This design was run with a modified .lib file in place of the original IHP SG13G2 PDK's. Gate delays, capacitances and power were changed (see the excerpt below), so these are not the results of the original IHP SG13G2. The PDK's .lef, .gds and wire RC files are unchanged.

**src/rtl/mig_app_arbiter.sv**
```systemverilog
// Two-port round-robin front end for a single MIG 7-series app interface.
// One command in flight at a time; read data is steered back by an in-order tag FIFO.
module mig_app_arbiter #(
    parameter int ADDR_W    = 29,
    parameter int DATA_W    = 256,
    parameter int TAG_DEPTH = 16
) (
    input  logic                  ui_clk,
    input  logic                  sys_rst,
    input  logic                  init_calib_complete,
    input  logic                  p0_req,
    input  logic                  p0_rnw,
    input  logic [ADDR_W-1:0]     p0_addr,
    input  logic [DATA_W-1:0]     p0_wdata,
    input  logic                  p1_req,
    input  logic                  p1_rnw,
    input  logic [ADDR_W-1:0]     p1_addr,
    input  logic [DATA_W-1:0]     p1_wdata,
    output logic                  p0_gnt,
    output logic                  p1_gnt,
    output logic [DATA_W-1:0]     p0_rd_data,
    output logic [DATA_W-1:0]     p1_rd_data,
    output logic                  p0_rd_valid,
    output logic                  p1_rd_valid,
    output logic [ADDR_W-1:0]     app_addr,
    output logic [2:0]            app_cmd,
    output logic                  app_en,
    output logic [DATA_W-1:0]     app_wdf_data,
    output logic                  app_wdf_wren,
    output logic                  app_wdf_end,
    output logic [DATA_W/8-1:0]   app_wdf_mask,
    input  logic                  app_rdy,
    input  logic                  app_wdf_rdy,
    input  logic [DATA_W-1:0]     app_rd_data,
    input  logic                  app_rd_data_valid,
    output logic                  rd_orphan
);

    localparam int PTR_W = $clog2(TAG_DEPTH);

    typedef enum logic [1:0] {S_CALIB, S_ARB, S_ISSUE} state_t;

    state_t              state, state_next;
    logic                last_gnt;
    logic [ADDR_W-1:0]   addr_p0;
    logic [2:0]          cmd_p0;
    logic [DATA_W-1:0]   wdata_p0;

    logic                tag_mem [TAG_DEPTH];
    logic [PTR_W-1:0]    wr_ptr, rd_ptr;
    logic [PTR_W:0]      tag_cnt;
    logic                tag_full, tag_empty, tag_push, tag_pop, pop_tag;

    logic                elig0, elig1, gnt0, gnt1, wr_fire, accept;
    logic [DATA_W-1:0]   rd_data_p1;
    logic                vld0_p1, vld1_p1;
    logic                orphan_r;

    // count never exceeds TAG_DEPTH, so its MSB alone marks full
    assign tag_full  = tag_cnt[PTR_W];
    assign tag_empty = (tag_cnt == '0);
    assign elig0     = p0_req & (~p0_rnw | ~tag_full);
    assign elig1     = p1_req & (~p1_rnw | ~tag_full);

    always_comb begin
        state_next = state;
        gnt0       = 1'b0;
        gnt1       = 1'b0;
        wr_fire    = 1'b0;
        tag_push   = 1'b0;
        accept     = 1'b0;
        case (state)
            S_CALIB: if (init_calib_complete) state_next = S_ARB;
            S_ARB: begin
                gnt0 = elig0 & (~elig1 | last_gnt);
                gnt1 = elig1 & (~elig0 | ~last_gnt);
                if (gnt0 | gnt1) state_next = S_ISSUE;
            end
            S_ISSUE: begin
                wr_fire  = (cmd_p0 == 3'b000) & app_rdy & app_wdf_rdy;
                tag_push = (cmd_p0 == 3'b001) & app_rdy;
                accept   = wr_fire | tag_push;
                if (accept) state_next = S_ARB;
            end
            default: state_next = S_CALIB;
        endcase
    end

    // command capture stage
    always_ff @(posedge ui_clk or negedge sys_rst) begin
        if (!sys_rst) begin
            state    <= S_CALIB;
            last_gnt <= 1'b1;
            addr_p0  <= '0;
            cmd_p0   <= 3'b000;
            wdata_p0 <= '0;
        end else begin
            state <= state_next;
            if (gnt0) begin
                last_gnt <= 1'b0;
                addr_p0  <= p0_addr;
                cmd_p0   <= {2'b00, p0_rnw};
                wdata_p0 <= p0_wdata;
            end else if (gnt1) begin
                last_gnt <= 1'b1;
                addr_p0  <= p1_addr;
                cmd_p0   <= {2'b00, p1_rnw};
                wdata_p0 <= p1_wdata;
            end
        end
    end

    // an empty FIFO with a same-cycle push hands the new tag straight through
    assign tag_pop = app_rd_data_valid & (~tag_empty | tag_push);
    assign pop_tag = tag_empty ? last_gnt : tag_mem[rd_ptr];

    always_ff @(posedge ui_clk) begin
        if (tag_push) tag_mem[wr_ptr] <= last_gnt;
    end

    always_ff @(posedge ui_clk or negedge sys_rst) begin
        if (!sys_rst) begin
            wr_ptr  <= '0;
            rd_ptr  <= '0;
            tag_cnt <= '0;
        end else begin
            if (tag_push) wr_ptr <= wr_ptr + 1'b1;
            if (tag_pop)  rd_ptr <= rd_ptr + 1'b1;
            case ({tag_push, tag_pop})
                2'b10:   tag_cnt <= tag_cnt + 1'b1;
                2'b01:   tag_cnt <= tag_cnt - 1'b1;
                default: tag_cnt <= tag_cnt;
            endcase
        end
    end

    // read return stage
    always_ff @(posedge ui_clk or negedge sys_rst) begin
        if (!sys_rst) begin
            rd_data_p1 <= '0;
            vld0_p1    <= 1'b0;
            vld1_p1    <= 1'b0;
            orphan_r   <= 1'b0;
        end else begin
            vld0_p1 <= tag_pop & ~pop_tag;
            vld1_p1 <= tag_pop & pop_tag;
            if (tag_pop) rd_data_p1 <= app_rd_data;
            if (app_rd_data_valid & ~tag_pop) orphan_r <= 1'b1;
        end
    end

    assign p0_gnt       = gnt0;
    assign p1_gnt       = gnt1;
    assign app_en       = (state == S_ISSUE);
    assign app_addr     = addr_p0;
    assign app_cmd      = cmd_p0;
    assign app_wdf_data = wdata_p0;
    assign app_wdf_wren = wr_fire;
    assign app_wdf_end  = wr_fire;
    assign app_wdf_mask = '0;
    assign p0_rd_data   = rd_data_p1;
    assign p1_rd_data   = rd_data_p1;
    assign p0_rd_valid  = vld0_p1;
    assign p1_rd_valid  = vld1_p1;
    assign rd_orphan    = orphan_r;

endmodule

```
**config.mk**
```make
export PLATFORM = ihp-sg13g2
export DESIGN_NAME = mig_app_arbiter
export DESIGN_NICKNAME = d
export VERILOG_FILES = /design/src/rtl/mig_app_arbiter.sv
export SDC_FILE = /design/constraint.sdc
export NUM_CORES = 1
export LEC_CHECK = 0
export BUFFER_PORTS_ARGS = -buffer_cell sg13g2_buf_2
export CAP_MARGIN = 30
export CORE_AREA = 18 18 548 551
export DETAILED_ROUTE_END_ITERATION = 8
export DIE_AREA = 0 0 566 569
export LIB_FILES = /design/modified/sg13g2_stdcell_typ_1p20V_25C.lib
export PLACE_DENSITY_LB_ADDON = 0.05
export SETUP_SLACK_MARGIN = 0.02
export SYNTH_ARGS = -nofsm -noshare
export SYNTH_HDL_FRONTEND = slang
export SYNTH_SLANG_ARGS = --single-unit
```
**constraint.sdc**
```tcl
create_clock -name ui_clk -period 1.8 [get_ports ui_clk]
set_input_delay 0.36 -clock ui_clk [delete_from_list [all_inputs] [get_ports ui_clk]]
set_output_delay 0.36 -clock ui_clk [all_outputs]
set_load 0.05 [all_outputs]
```
**ihp-sg13g2_excerpts/config.mk**
```make
# From ihp-sg13g2/config.mk (excerpt)
# A value set with ?= is a default, which the design's own settings replace.
export DONT_USE_CELLS += \
sg13g2_lgcp_1 \
sg13g2_sighold \
sg13g2_slgcp_1 \
sg13g2_dfrbp_2
export MIN_ROUTING_LAYER    ?= Metal2
export MAX_ROUTING_LAYER    ?= Metal5
```
**ihp-sg13g2_excerpts/tech.lef**
```lef
# From ihp-sg13g2/lef/sg13g2_tech.lef (excerpt)
LAYER Metal1
  TYPE ROUTING ;
  DIRECTION HORIZONTAL ;
  PITCH 0.42 ;
  WIDTH 0.16 ;
END Metal1
LAYER Metal2
  TYPE ROUTING ;
  DIRECTION VERTICAL ;
  PITCH 0.48 ;
  WIDTH 0.20 ;
END Metal2
LAYER Metal3
  TYPE ROUTING ;
  DIRECTION HORIZONTAL ;
  PITCH 0.42 ;
  WIDTH 0.20 ;
END Metal3
LAYER Metal4
  TYPE ROUTING ;
  DIRECTION VERTICAL ;
  PITCH 0.48 ;
  WIDTH 0.20 ;
END Metal4
LAYER Metal5
  TYPE ROUTING ;
  DIRECTION HORIZONTAL ;
  PITCH 0.42 ;
  WIDTH 0.20 ;
END Metal5
# From ihp-sg13g2/lef/sg13g2_stdcell.lef (excerpt)
SITE CoreSite
  CLASS CORE ;
  SIZE 0.48 BY 3.78 ;
END CoreSite
```
**ihp-sg13g2_excerpts/setRC.tcl**
```tcl
# From ihp-sg13g2/setRC.tcl (excerpt)
# Resistance in kohm and capacitance in pF, per um of wire. Final timing uses extracted values instead.
set_layer_rc -layer Metal2 -resistance 2.53519E-03 -capacitance 1.69121E-04
set_layer_rc -layer Metal3 -resistance 1.54329E-03 -capacitance 1.82832E-04
set_layer_rc -layer Metal4 -resistance 6.31424E-04 -capacitance 1.66454E-04
set_layer_rc -layer Metal5 -resistance 6.84051E-04 -capacitance 8.57431E-05
set_wire_rc -signal -resistance 2.07259E-03 -capacitance 1.73072E-04
set_wire_rc -clock -resistance 2.48603E-03 -capacitance 1.44812E-04
```
**ihp-sg13g2_excerpts/modified/cells.lib**
```liberty
/* Modified .lib (not the original IHP SG13G2 values) */
/* Excerpt of the modified library that the flow read. Cells: for some kinds of gate, the type with
   the most instances after synthesis of run 1. It also covers part of the worst setup path after
   synthesis of run 1. Some of that path's arcs have their delay table, with only the index points
   near the path's slews and loads. Further tables are examples, with their first few index points
   only. Everything else is left out. */
/* /design/modified/sg13g2_stdcell_typ_1p20V_25C.lib (modified) */
library (sg13g2_stdcell_typ_1p20V_25C) {
  delay_model : table_lookup;
  capacitive_load_unit (1,pf);
  leakage_power_unit : "1pW";
  time_unit : "1ns";
  voltage_unit : "1V";
  nom_voltage : 1.2;
  power_lut_template (POWER_7x7ds1) {
    variable_1 : input_transition_time;
    variable_2 : total_output_net_capacitance;
  }
  lu_table_template (TIMING_DELAY_7x7ds1) {
    variable_1 : input_net_transition;
    variable_2 : total_output_net_capacitance;
  }
  power_lut_template (passive_POWER_7x1ds1) {
    variable_1 : input_transition_time;
  }
  cell (sg13g2_a22oi_1) {
    area : 10.8486;
    cell_leakage_power : 56.9346;
    pin (Y) {
      direction : "output";
      function : "!((A1*A2)+(B1*B2))";
      timing () {
        related_pin : "A1";
        timing_sense : negative_unate;
        timing_type : combinational;
        cell_rise (TIMING_DELAY_7x7ds1) {
          index_1 ("0.0186, 0.0966");
          index_2 ("0.001, 0.0234");
          values ( \
            "0.0519123, 0.178128", \
            "0.0787469, 0.210102" \
          );
        }
      }
      internal_power () {
        related_pin : "B2";
        rise_power (POWER_7x7ds1) {
          index_1 ("0.0186, 0.0966, 0.174");
          index_2 ("0.001, 0.0234, 0.039");
          values ( \
            "0.00273246, 0.00299048, 0.00297803", \
            "0.00245284, 0.00275172, 0.00281551", \
            "0.00250818, 0.00273122, 0.00272221" \
          );
        }
      }
    }
    pin (A1) {
      direction : "input";
      capacitance : 0.00360019;
    }
    pin (A2) {
      direction : "input";
      capacitance : 0.003591;
    }
    pin (B1) {
      direction : "input";
      capacitance : 0.00352393;
    }
    pin (B2) {
      direction : "input";
      capacitance : 0.00349785;
    }
  }
  cell (sg13g2_and2_1) {
    area : 9.072;
    cell_leakage_power : 82.566;
    pin (X) {
      direction : "output";
      function : "(A*B)";
      timing () {
        related_pin : "A";
        timing_sense : positive_unate;
        timing_type : combinational;
        cell_rise (TIMING_DELAY_7x7ds1) {
          index_1 ("0.0186, 0.0966, 0.174");
          index_2 ("0.001, 0.0234");
          values ( \
            "0.078231, 0.159397", \
            "0.116215, 0.198529", \
            "0.141141, 0.22443" \
          );
        }
      }
    }
    pin (A) {
      direction : "input";
      capacitance : 0.0021866;
    }
    pin (B) {
      direction : "input";
      capacitance : 0.00218106;
    }
  }
  cell (sg13g2_buf_1) {
    area : 7.2576;
    cell_leakage_power : 46.3331;
    pin (X) {
      direction : "output";
      function : "A";
      timing () {
        related_pin : "A";
        timing_sense : positive_unate;
        timing_type : combinational;
        cell_rise (TIMING_DELAY_7x7ds1) {
          index_1 ("0.6408, 1.263");
          index_2 ("0.039, 0.0648");
          values ( \
            "0.333013, 0.414546", \
            "0.408351, 0.489233" \
          );
        }
      }
    }
    pin (A) {
      direction : "input";
      capacitance : 0.00248973;
    }
  }
  cell (sg13g2_buf_2) {
    area : 9.072;
    pin (X) {
      direction : "output";
      function : "A";
      timing () {
        related_pin : "A";
        timing_sense : positive_unate;
        timing_type : combinational;
        cell_fall (TIMING_DELAY_7x7ds1) {
          index_1 ("0.0186, 0.0966");
          index_2 ("0.001, 0.0468");
          values ( \
            "0.0695944, 0.139728", \
            "0.110955, 0.18257" \
          );
        }
      }
    }
    pin (A) {
      direction : "input";
      capacitance : 0.00288119;
    }
  }
  cell (sg13g2_dfrbpq_1) {
    area : 48.9888;
    cell_leakage_power : 301.204;
    pin (Q) {
      direction : "output";
      function : "IQ";
      timing () {
        related_pin : "CLK";
        timing_sense : non_unate;
        timing_type : rising_edge;
        cell_rise (TIMING_DELAY_7x7ds1) {
          index_1 ("0.0186, 0.0966");
          index_2 ("0.001, 0.0234, 0.039");
          values ( \
            "0.190701, 0.270298, 0.323144", \
            "0.236537, 0.316836, 0.369823" \
          );
        }
      }
    }
    pin (CLK) {
      direction : "input";
      capacitance : 0.00329592;
      internal_power () {
        rise_power (passive_POWER_7x1ds1) {
          index_1 ("0.0186, 0.0966, 0.174");
          values ( \
            "0.0107154, 0.0103407, 0.0103663" \
          );
        }
      }
    }
    pin (D) {
      direction : "input";
      capacitance : 0.00168935;
    }
    pin (RESET_B) {
      direction : "input";
      capacitance : 0.00605313;
    }
    ff (IQ,IQN) {
      clear : "RESET_B'";
      clocked_on : "CLK";
      next_state : "D";
    }
  }
  cell (sg13g2_inv_1) {
    area : 5.4432;
    cell_leakage_power : 29.6115;
    pin (Y) {
      direction : "output";
      function : "!(A)";
      timing () {
        related_pin : "A";
        timing_sense : negative_unate;
        timing_type : combinational;
        cell_rise (TIMING_DELAY_7x7ds1) {
          index_1 ("0.0186, 0.0966");
          index_2 ("0.001, 0.0234, 0.039");
          values ( \
            "0.0259115, 0.10697, 0.161453", \
            "0.0501901, 0.160498, 0.217151" \
          );
        }
      }
    }
    pin (A) {
      direction : "input";
      capacitance : 0.00295347;
    }
  }
  cell (sg13g2_mux2_1) {
    area : 18.144;
    cell_leakage_power : 91.1454;
    pin (X) {
      direction : "output";
      function : "(!S*A0)+(S*A1)";
      timing () {
        related_pin : "A0";
        timing_sense : positive_unate;
        timing_type : combinational;
        cell_rise (TIMING_DELAY_7x7ds1) {
          index_1 ("0.0186, 0.0966");
          index_2 ("0.001, 0.0234, 0.039");
          values ( \
            "0.0699862, 0.132546, 0.171869", \
            "0.101446, 0.1643, 0.203709" \
          );
        }
      }
      internal_power () {
        related_pin : "S";
        rise_power (POWER_7x7ds1) {
          index_1 ("0.0186, 0.0966");
          index_2 ("0.001, 0.0234, 0.039");
          values ( \
            "0.00735218, 0.00766047, 0.00768274", \
            "0.0072782, 0.00757085, 0.00761816" \
          );
        }
      }
    }
    pin (A0) {
      direction : "input";
      capacitance : 0.0030308;
    }
    pin (A1) {
      direction : "input";
      capacitance : 0.00314422;
    }
    pin (S) {
      direction : "input";
      capacitance : 0.00550484;
    }
  }
  cell (sg13g2_nand2_1) {
    area : 7.2576;
    cell_leakage_power : 47.1224;
    pin (Y) {
      direction : "output";
      function : "!(A*B)";
    }
    pin (A) {
      direction : "input";
      capacitance : 0.00380943;
    }
    pin (B) {
      direction : "input";
      capacitance : 0.00393112;
    }
  }
  cell (sg13g2_nand3b_1) {
    area : 12.7008;
    pin (Y) {
      direction : "output";
      function : "!(!A_N*B*C)";
      timing () {
        related_pin : "B";
        timing_sense : negative_unate;
        timing_type : combinational;
        cell_fall (TIMING_DELAY_7x7ds1) {
          index_1 ("0.0186, 0.0966, 0.174");
          index_2 ("0.001, 0.0234");
          values ( \
            "0.0837849, 0.286706", \
            "0.120732, 0.336649", \
            "0.146044, 0.38299" \
          );
        }
      }
    }
    pin (A_N) {
      direction : "input";
      capacitance : 0.00293378;
    }
    pin (B) {
      direction : "input";
      capacitance : 0.00392448;
    }
    pin (C) {
      direction : "input";
      capacitance : 0.00394659;
    }
  }
  cell (sg13g2_nor2b_1) {
    area : 9.072;
    cell_leakage_power : 84.6677;
    pin (Y) {
      direction : "output";
      function : "!(A+!B_N)";
    }
    pin (A) {
      direction : "input";
      capacitance : 0.00283578;
    }
    pin (B_N) {
      direction : "input";
      capacitance : 0.00219795;
    }
  }
  cell (sg13g2_nor3_1) {
    area : 9.072;
    pin (Y) {
      direction : "output";
      function : "!(A+B+C)";
      timing () {
        related_pin : "C";
        timing_sense : negative_unate;
        timing_type : combinational;
        cell_rise (TIMING_DELAY_7x7ds1) {
          index_1 ("0.0186, 0.0966");
          index_2 ("0.039, 0.0648");
          values ( \
            "0.541673, 0.852946", \
            "0.583009, 0.895136" \
          );
        }
      }
    }
    pin (A) {
      direction : "input";
      capacitance : 0.00292065;
    }
    pin (B) {
      direction : "input";
      capacitance : 0.00293159;
    }
    pin (C) {
      direction : "input";
      capacitance : 0.0028118;
    }
  }
  cell (sg13g2_o21ai_1) {
    area : 9.072;
    cell_leakage_power : 64.5864;
    pin (Y) {
      direction : "output";
      function : "!((A1+A2)*B1)";
      timing () {
        related_pin : "A1";
        timing_sense : negative_unate;
        timing_type : combinational;
        cell_rise (TIMING_DELAY_7x7ds1) {
          index_1 ("0.0186, 0.0966");
          index_2 ("0.001, 0.0234, 0.039");
          values ( \
            "0.0721888, 0.241517, 0.357463", \
            "0.102976, 0.276515, 0.392766" \
          );
        }
      }
    }
    pin (A1) {
      direction : "input";
      capacitance : 0.00418072;
    }
    pin (A2) {
      direction : "input";
      capacitance : 0.00414234;
    }
    pin (B1) {
      direction : "input";
      capacitance : 0.00397994;
    }
  }
  cell (sg13g2_or2_1) {
    area : 9.072;
    cell_leakage_power : 49.4048;
    pin (X) {
      direction : "output";
      function : "(A+B)";
      timing () {
        related_pin : "A";
        timing_sense : positive_unate;
        timing_type : combinational;
        cell_rise (TIMING_DELAY_7x7ds1) {
          index_1 ("0.0186, 0.0966, 0.174");
          index_2 ("0.001, 0.0234");
          values ( \
            "0.0631307, 0.137022", \
            "0.104754, 0.179231", \
            "0.131597, 0.207048" \
          );
        }
      }
    }
    pin (A) {
      direction : "input";
      capacitance : 0.00271563;
    }
    pin (B) {
      direction : "input";
      capacitance : 0.00252683;
    }
  }
  cell (sg13g2_tiehi) {
    area : 7.2576;
    cell_leakage_power : 37.743;
    pin (L_HI) {
      direction : "output";
      function : "1";
    }
  }
  cell (sg13g2_xnor2_1) {
    area : 14.5152;
    cell_leakage_power : 118.808;
    pin (Y) {
      direction : "output";
      function : "!(A^B)";
      timing () {
        related_pin : "A";
        timing_sense : non_unate;
        timing_type : combinational;
        cell_rise (TIMING_DELAY_7x7ds1) {
          index_1 ("0.0186, 0.0966, 0.174");
          index_2 ("0.001, 0.0234");
          values ( \
            "0.0864898, 0.2964", \
            "0.130281, 0.347547", \
            "0.157485, 0.391724" \
          );
        }
      }
    }
    pin (A) {
      direction : "input";
      capacitance : 0.00500339;
    }
    pin (B) {
      direction : "input";
      capacitance : 0.0045286;
    }
  }
}
```
The following results are with the modified .lib, not the original.
# Word level (Yosys, flattened, before mapping)
# Memory sizes are Yosys's and may differ from the RTL's.
# Cells that the tools add are included.
# word_totals
regBits	563
ramBits	16
input_bits	836
out_inout_bits	840
wordCells	78
n_memories	1
# op_classes
add_sub_neg	4
eq_ne	8
n_mux	20
bitwise	27
reduce_logical	6
# mem_list
name	words	word_bits	read_ports	rd_ports_with_merged_regs	wr	line	text
tag_mem	16	1	1	0	1	49	logic tag_mem [TAG_DEPTH];
# ops
operator	count
two-way mux 256 bit	2
two-way mux 29 bit	2
AND 1 bit	11
case mux 5 bit (2 select lines)	1
two-way mux 1 bit	9
inverter 1 bit	9
adder 4 x 1 -> 4 bit, second input constant	2
OR 1 bit	7
two-way mux 2 bit	3
two-way mux 3 bit	2
case mux 2 bit (3 select lines)	1
adder 5 x 1 -> 5 bit, second input constant	1
zero test 5 bit	1
subtractor 5 x 1 -> 5 bit, second input constant	1
equality test 2 x 1 -> 1 bit, second input constant	2
equality test 2 bit, second input constant	2
!= test 2 bit, second input constant	2
nonzero test 2 bit	2
equality test 3 x 1 -> 1 bit, second input constant	1
zero test 3 bit	1
AND reduction 3 bit	1
zero test 2 bit	1
!= test 2 x 1 -> 1 bit, second input constant	1

# Depth between registers and ports, before layout
# Gate-level depths: netlist of run 1.
# depth
depth_word	9
depth_mapped	11
depth_no_buf	5

# Worst setup path after synthesis of run 1
# Ideal clock, no wire load.
# synth_path
path_type	in2out
startpoint	in app_rdy
endpoint	out app_wdf_wren
t_arrival_ns	1.690
required_time_ns	1.440
path_slack_ns	-0.250
cell_stages	4
path_buffers	2
cell_sequence	nand3b_1 buf_2 nor3_1 buf_1
# synth_between
elab_chain_cells	3
# synth_lines
item	line	text
from (decl)	32	input logic app_rdy,
AND 1 bit (2 in series)	80	wr_fire = (cmd_p0 == 3'b000) & app_rdy & app_wdf_rdy;
two-way mux 1 bit	72	case (state)
to (decl)	29	output logic app_wdf_wren,
# Every way passes these cells.

# Worst setup path after layout of run 1
# layout_path
startpoint	reg state[0]
endpoint	out app_wdf_wren
# layout_between
elab_chain_cells	2
# layout_lines
item	line	text
from (decl)	43	state_t state, state_next;
from (signal assigned)	98	state <= state_next;
equality test 2 bit	72	
two-way mux 1 bit	72	
# Every way passes these cells.

# Use of the excerpt's cells after synthesis of run 1
# synth_cells_by_type
lib_cell	count	area_um2
dfrbpq_1	577	28266.5
mux2_1	381	6912.9
buf_1	325	2358.7
inv_1	240	1306.4
o21ai_1	238	2159.1
a22oi_1	233	2527.7
buf_2	69	626.0
nand2_1	24	174.2
xnor2_1	12	174.2
nor2b_1	10	90.7
and2_1	7	63.5
nor3_1	5	45.4
or2_1	2	18.1
nand3b_1	1	12.7
tiehi	1	7.3
types not in the excerpt (19)	90	1371.7
all cells	2215	46115.1

# Slew, load and delay along the worst setup path after synthesis of run 1
# Ideal clock, no wire load.
# synth_launch
path_type	in2out
input_arrival_ns	0.3600
# synth_arcs
lib_cell	arc	edge_in_out	input_transition_ns	fanout	load_cap_pF	cell_delay_ns
nand3b_1	B to Y	rise to fall	0.0000	1	0.0028	0.0913
buf_2	A to X	fall to fall	0.0774	4	0.0132	0.1197
nor3_1	C to Y	fall to rise	0.0400	2	0.0525	0.7163
buf_1	A to X	rise to rise	0.9333	1	0.0500	0.4031
# synth_capture
t_arrival_ns	1.6904
required_time_ns	1.4400
path_slack_ns	-0.2504

The following results are with the modified .lib, not the original.
==> reports/metrics.cfg, run 1 <==
[clock_network]
tritoncts=done
ctsRootBufferMaster=buf_16
cts_buffers=90
htree_levels=4
clock_sinks=577
clkLatencyLatePin_ns=0.46
clk_path_buf_depth=3
path_clk_slew_ns=0.03

[critical_path]
cp-end-kind=output port
critPathSlowestCell=dfrbpq_2
cpPeakStageDelay_ns=0.23
crit_chain=nand3b_1 > buf_2 > nor3_2 > buf_2 > buf_8
worst-path-max-fanout=3
crit_buf_inv=3
critPathTopFamily=buffers and inverters
r2r_start=state[0]
arrival_ns=1.44
crit_top_cell=buf_2
worstSetupStartpoint=state[0]
crit_cells=5
rrSetupSlack_ns=0.13
r2r-end=app_wdf_data[95]
worstRegToRegCells=11
critical_path_class=flip-flop to output port
crit_end=app_wdf_wren
required_ns=1.44
cp-start-kind=flip-flop

[global_routing]
grt_antenna_before_repair=57
grt_max_degree=17
grt_pass1_wl_mm=315
track_usage_pct=9.61
globalRouteOverflowTotal=0
grt_pass1_vias=27164

[cells_and_area]
fin_nets=5520
postLayoutCoreUtil_pct=28.3
area_delta_synth_final_pct=72.1
instances_no_fill=4694
drive_gt1_share_pct=42.5

[synth]
synth-seq-area-share_pct=61.3
postSynthCellCount=2215
ys_ff_latch=577
postSynthAreaPerCell_um2=20.8
synth-main-ff-cell=dfrbpq_1
synth_area_mm2=0.0461
synth_cell_type_count=34
yosysWarnings=1

[routing]
drt-initial-drc-count=1274
wl_mm=252
drtAntennaViolNets=0
viasPerCell=5.53
dr.pass1.iters=5
vias=25976
drc=0
wl_per_cell_um=53.7

[timing]
finalCriticalPeriod_ns=1.80
fin_ws_ns=0.00362
drv_slew=0
drv_fanout=1
skew_ns=0.0290
finalSetupViolCount=0
slew-limit-headroom_pct=85.0
finalHoldViolCount=0
whs_ns=0.164
fmax_mhz=557
rsz0062_at_grt=true
tightest_slew_ns=0.375
fin_crit_sh_pct=99.8

[worst_hold_path]
hp-class=primary input to flip-flop

[place]
port_buffers=1641
routabilityCongestion=0.604
dp_hpwl_mm=218
dp.cells=3873
place_ws_ns=-0.548

[pwr]
p_per_area_mw_per_mm2=812
vdd_drop_max_mv=13.9
power.leakage_nw=8350

[floorplanning]
initial_utilization_pct=16.5
tap-cell-count=0
die_w_um=566
die_area_mm2=0.322
io_pins=1676
die_y_um=569
core_area_mm2=0.280
rows=140

[run_status]
status=finished, violations left
violations=max-fanout violations

[run]
drv_cap=0

==> area by class of cell <==
| class | count | area (um^2) |
|---|---|---|
| inverters | 240 | 1310 |
| fillers | 18873 | 201000 |
| clock buffers | 98 | 4450 |
| clock inverters | 1 | 7.26 |
| flip-flops and latches | 577 | 28300 |
| multi-input cells | 960 | 12800 |
| diodes | 3 | 16.3 |
| tie cells | 50 | 363 |
| repair buffers | 2765 | 32200 |
==> sequential cells by signal, indices dropped and copies added (netlist names), 2 cells and up <==
register,flops
rd_ptr,4
wr_ptr,4
app_addr,29
tag_cnt,5
p0_rd_data,256
tag_mem,16
state,2
app_wdf_data,256
==> cell usage in the layout (no fill, tap or decap), types with 3 or more instances in the layout <==
cell	count
a21o_1	4
a21oi_1	6
a221oi_1	3
a22oi_1	233
and2_1	7
antennanp	3
buf_1	181
buf_16	113
buf_2	1719
buf_4	34
buf_8	106
dfrbpq_1	573
dfrbpq_2	4
dlygate4sd3_1	710
inv_1	240
mux2_1	381
nand2_1	21
nand2_2	3
nand3_1	6
nand4_1	5
nor2_1	7
nor2b_1	8
nor2b_2	3
nor3_1	3
nor3_2	5
o21ai_1	238
tiehi	16
tielo	34
xnor2_1	12
==> synthesized netlist by cell type, types with 7 or more instances <==
library cell / instances / area share, %
o21ai_1: 238 / 4.7
buf_8: 17 / 0.87
xnor2_1: 12 / 0.38
buf_1: 325 / 5.1
and2_1: 7 / 0.14
inv_1: 240 / 2.8
buf_4: 24 / 0.76
buf_2: 69 / 1.4
a22oi_1: 233 / 5.5
dfrbpq_1: 577 / 61
nor2_1: 8 / 0.13
nor2b_1: 10 / 0.20
mux2_1: 381 / 15
nand2_1: 24 / 0.38
==> power by group <==
part,total (mW),switching [mW],internal (mW)
clock,15.4,4.84,10.5
sequential,24.3,1.95,22.4
combinational,24.8,15.6,9.19
total,64.4,22.4,42.1
==> what timing repair did <==
action | in CTS | in global routing
hold buffers | 357 | 353
setup buffers | 7 | 6
gates cloned | 0 | 0
pin swaps | 3 | 4
endpoints found under the setup margin | 79 | 94
endpoints found under the hold margin | 306 | 210
gates resized for setup | 31 | 22
==> worst register-to-register path: cells and delay by family, from the launching register on <==
family                 cells  stage delay [ns]
AOI/OAI and AO/OA          2             0.14
and+or+nand+nor            2             0.40
DFF                        1             0.24
buffers and inverters      7             0.73
==> kinds of logic (layout without fill, tap and decap cells) <==
| family | count (synthesis) | in the layout | share of synthesized area (%) |
|---|---|---|---|
| AOI/OAI and AO/OA | 485 | 485 | 10.5 |
| muxes | 383 | 383 | 15.2 |
| xor gates and xnor gates | 13 | 13 | 0.409 |
| other | 2 | 53 | 0.0315 |
| DFF | 577 | 577 | 61.3 |
| buffers and inverters | 676 | 3104 | 11.0 |
| and+or+nand+nor | 79 | 79 | 1.56 |
==> metal layers <==
layer   GRT usage [%]  routed length, um  share of wire, %  up-vias
Metal1              -                  -                 -    12727
Metal2           22.1             129000                51    12665
Metal3           16.6             118000                47      486
Metal4         0.0468               3940               1.6       98
Metal5         0.0836               1340              0.53        -
==> worst min-delay path by stage <==
stage,startpoint,endpoint,slack (ns),cells past startpoint
floorplan,tag_mem[9],tag_mem[9],0.33,1
global placement,rd_orphan,rd_orphan,0.32,1
global route,p1_wdata[111],app_wdf_data[111],-0.0002,3
detailed placement,rd_orphan,rd_orphan,0.33,1
finish,p1_wdata[124],app_wdf_data[124],0.16,3
CTS,p0_wdata[25],app_wdf_data[25],0.0002,3
==> through the flow <==
stage                     TNS, ns  power, mW  cell area, um^2
after floorplan                 0       37.3            46500
after detailed placement   -34.60       47.8            62900
after CTS                  -0.670       64.3            73400
after global routing        -1.19       66.9            79400
final                           0       64.4            79400
after global placement      -6.89       48.0            62800
(Power assumes the default switching activity.)
==> run 2, diff against run 1 <==
- clock period: 1.8 -> 2.2 ns (I/O delays scaled with it)
The following results are with the modified .lib, not the original.
==> reports/metrics.cfg, run 2 (synthesis gave the netlist of run 1 again) <==
[clock_network]
path_clk_slew_ns=0.03
clkLatencyLatePin_ns=0.44
htree_levels=4
tritoncts=done
clk_path_buf_depth=3
clock_sinks=577
ctsRootBufferMaster=buf_16
cts_buffers=90

[floorplanning]
tap-cell-count=0
io_pins=1676
die_w_um=566
die_area_mm2=0.322
die_y_um=569
rows=140
core_area_mm2=0.280
initial_utilization_pct=16.5

[critical_path]
critPathSlowestCell=dfrbpq_1
cp-end-kind=output port
cpPeakStageDelay_ns=0.29
critical_path_class=flip-flop to output port
crit_top_cell=buf_2
arrival_ns=1.47
crit_buf_inv=3
required_ns=1.76
crit_chain=nand3b_1 > buf_2 > nor3_2 > buf_2 > buf_8
worst-path-max-fanout=5
critPathTopFamily=buffers and inverters
cp-start-kind=flip-flop

[cells_and_area]
multi_input_area_mm2=0.0128
area_delta_synth_final_pct=46.9
mostFrequentLayoutCells=buf_2 (1733), dfrbpq_1 (574), mux2_1 (381)
final_common_cell=buf_2
seqCellArea_mm2=0.0283
drive_gt1_share_pct=47.1
fill_cells=19463
fin_nets=4874

[timing]
drv_slew=0
slew-limit-headroom_pct=83.4
finalSetupViolCount=0
finalHoldViolCount=0
fin_ws_ns=0.291
drv_fanout=1
fin_crit_sh_pct=86.8
skew_ns=0.0172
finalCriticalPeriod_ns=1.91
fmax_mhz=524
rsz0062_at_grt=false
tightest_slew_ns=0.415
fin_tns_setup_ns=0

[routing]
wl_per_cell_um=61.4
vias=23451
wl_mm=248
drc=0
dr_wl_metal4_mm=3.41
drt-initial-drc-count=1318
viasPerCell=5.79
drtAntennaViolNets=0
metal2_length_mm=126
dr.pass1.iters=4
wl_metal3_mm=117

[run_status]
status=finished, violations left
violations=max-fanout violations

[global_routing]
grt_max_degree=17
grt_pass1_wl_mm=309
grt_antenna_before_repair=46
globalRouteOverflowTotal=0
track_usage_pct=9.52
grt_pass1_vias=25535

[pwr]
vdd_drop_max_mv=16.8
p_per_area_mw_per_mm2=750
power.leakage_nw=8730
p_total_mw=50.8

[place]
dp_hpwl_mm=217
port_buffers=1641
routabilityCongestion=0.606
place_ws_ns=0.122

[worst_hold_path]
hp-class=primary input to flip-flop

[run]
drv_cap=0

run 2: cell types whose count changed in the layout (fill, tap and decap cells not counted), sizes merged:
cell	change
dlygate4sd3	-581
buf	-65
antennanp	+1
run 2: cell type report:
cell class / instances / area share [%]
Multi-Input combinational cell: 960 / 18.8
Timing Repair Buffer: 2119 / 30.4
Antenna cell: 4 / 0.0321
Clock buffer: 98 / 6.56
Inverter: 240 / 1.93
Sequential cell: 577 / 41.7
Tie cell: 50 / 0.535
Clock inverter: 1 / 0.00803
run 2: where the power goes:
group / switching (mW) / internal (mW)
clock: 3.92 / 8.61
combinational: 12.4 / 5.97
sequential: 1.60 / 18.3
total: 17.9 / 32.9
run 2: timing repair:
item                       in CTS  in global routing
cloned                          0                  0
setup buffers                   1                 11
pin swaps                       1                  3
resized for setup               5                  9
setup endpoints to repair       2                  5
hold buffers                   83                 46
hold endpoints to repair       83                 46
run 2: per-stage QoR:
stage               hold slack, ns  utilization (%)  area, um^2  cells
CTS                       0.000373             23.9       66900   3988
detailed placement           0.323             21.8       61000   3805
global route            0.00000849             24.2       67800   4048
global placement             0.324             21.8       61000   3804
finish                       0.206             24.2       67800   4049
floorplan                    0.333                -       46500   2263
run 2: worst reg2reg max path, stage delays in order, from the launching register on:
cell and delay [ns]:
dfrbpq_2 0.27, nand2_1 0.13, nand3_1 0.10, and4_1 0.21, buf_8 0.13, buf_1 0.22, buf_2 0.21, buf_2 0.20
mux2_1 0.18, mux2_1 0.10
run 2: worst paths after layout:
path / startpoint / end / slack (ns) / cells after the start
setup reg to reg: tag_cnt[4] / app_wdf_data[148] / 0.30 / 9
setup / recovery: state[1] / app_wdf_wren / 0.29 / 5
min in group asynchronous: sys_rst / app_wdf_data[9] / 0.42 / 1
hold / removal: app_rd_data[82] / p0_rd_data[82] / 0.21 / 2
hold reg to reg: rd_orphan / rd_orphan / 0.34 / 1
max in group asynchronous: sys_rst / p0_rd_data[62] / 0.98 / 5
run 2: routing by layer:
metal / vias up / global-route usage (%) / share of wire [%]
Metal5: - / 0.122 / 0.59
Metal2: 11534 / 21.9 / 51
Metal4: 91 / 0.0278 / 1.4
Metal1: 11412 / - / -
Metal3: 414 / 16.5 / 47
==> run 3, diff against run 2 <==
- BUFFER_PORTS_ARGS: -buffer_cell sg13g2_buf_2 -> default
- DONT_BUFFER_PORTS: default -> 1
The following results are with the modified .lib, not the original.
==> reports/metrics.cfg, run 3 (synthesis gave the netlist of run 1 again) <==
[run_status]
status=finished, violations left
violations=max-fanout violations

[place]
place_ws_ns=-0.667
dp.cells=2148
dp_hpwl_mm=191
port_buffers=0
routabilityCongestion=0.605

[clock_network]
path_clk_slew_ns=0.03
clk_path_buf_depth=3
tritoncts=done
ctsRootBufferMaster=buf_16
clock_sinks=577
cts_buffers=90
htree_levels=4
clkLatencyLatePin_ns=0.43

[cells_and_area]
fin_nets=3398
area_delta_synth_final_pct=21.6
multi_input_area_mm2=0.0128
final_common_cell=dfrbpq_1
instances_no_fill=2572
mostFrequentLayoutCells=dfrbpq_1 (573), mux2_1 (381), dlygate4sd3_1 (318)
drive_gt1_share_pct=10.1
seqCellArea_mm2=0.0283
fill_cells=19369

[pwr]
power.leakage_nw=9250
p_per_area_mw_per_mm2=838
vdd_drop_max_mv=8.58

[floorplanning]
core_area_mm2=0.280
die_area_mm2=0.322
die_w_um=566
rows=140
tap-cell-count=0
io_pins=1676
die_y_um=569
initial_utilization_pct=16.5

[timing]
slew-limit-headroom_pct=69.3
fin_tns_setup_ns=0
finalCriticalPeriod_ns=2.00
whs_ns=0.149
rsz0062_at_grt=true
finalSetupViolCount=0
fin_crit_sh_pct=90.9
drv_slew=0
tightest_slew_ns=0.769
skew_ns=0.0105
fmax_mhz=500
finalHoldViolCount=0
drv_fanout=1
fin_ws_ns=0.200

[critical_path]
crit_top_cell=buf_1
critical_path_class=flip-flop to flip-flop
rrSetupSlack_ns=0.20
critPathSlowestCell=dfrbpq_2
worstSetupStartpoint=tag_cnt[4]
crit_chain=nand2_2 > nand3_1 > and4_2 > buf_1 > buf_8 > buf_4 > buf_1 > buf_1 > mux2_1 > mux2_1
r2r_start=tag_cnt[4]
arrival_ns=2.28
cp-start-kind=flip-flop
cp-end-kind=flip-flop
required_ns=2.48
cpPeakStageDelay_ns=0.25
worst-path-max-fanout=7

[global_routing]
grt_antenna_before_repair=50
track_usage_pct=8.48
grt_pass1_vias=19840
grt_pass1_wl_mm=271
grt_max_degree=157
globalRouteOverflowTotal=0

[routing]
vias=18834
wl_mm=221
dr.pass1.iters=5
wl_per_cell_um=85.8
drtAntennaViolNets=0
drt-initial-drc-count=1101
drc=0
viasPerCell=7.32

[run]
drv_cap=0

[worst_hold_path]
hp-class=primary input to asynchronous set/reset pin

==> run 3: critical path, delay by kind of cell (launching register included) <==
kind / cells / cell delay, ns
buffers and inverters: 5 / 0.86
AND/OR/NAND/NOR: 3 / 0.38
multiplexers: 2 / 0.33
flip-flops: 1 / 0.25
==> run 3: power by group <==
part	internal [mW]	switching [mW]
registers	18.3	9.65
logic	3.18	3.38
clock network	8.60	3.86
==> run 3: area by class of cell <==
class                      count  share of cell area, %
clock inverter                 1                0.00971
timing repair buffer         643                   15.9
tie                           50                  0.647
multi-input combinational    960                   22.8
inverter                     240                   2.33
sequential                   577                   50.4
antenna                        3                 0.0291
clock buffer                  98                   7.93
==> run 3: final timing paths <==
| kind | endpoint | cells past startpoint |
|---|---|---|
| max | app_wdf_data[118] | 10 |
| min | app_wdf_data[221] | 0 |
| max reg2reg | app_wdf_data[118] | 10 |
| min reg2reg | tag_mem[9] | 1 |
| max in group asynchronous | p0_rd_data[166] | 6 |
| min in group ui_clk | app_wdf_data[196] | 2 |
==> run 3: routing by layer <==
layer	global-route usage, %	wire (um)	vias to the layer above
Metal3	14.3	102000	550
Metal1	-	-	8465
Metal2	18.7	108000	9594
Metal5	0.638	5010	-
Metal4	0.580	5610	225
==> run 3: repair_timing <==
action	in CTS	in global routing
gates resized for setup	18	16
endpoints found under the hold margin	251	55
setup buffers	2	2
hold buffers	257	61
setup endpoints to repair	18	55
pin swaps	2	2
==> run 3: through the flow <==
step / utilization, % / total power [mW] / area [um^2]
global placement: 16.5 / 34.4 / 46200
global route: 20.0 / 48.7 / 56100
floorplan: - / 30.5 / 46500
CTS: 19.6 / 47.3 / 55000
detailed placement: 16.5 / 34.3 / 46200
finish: 20.0 / 47.0 / 56100
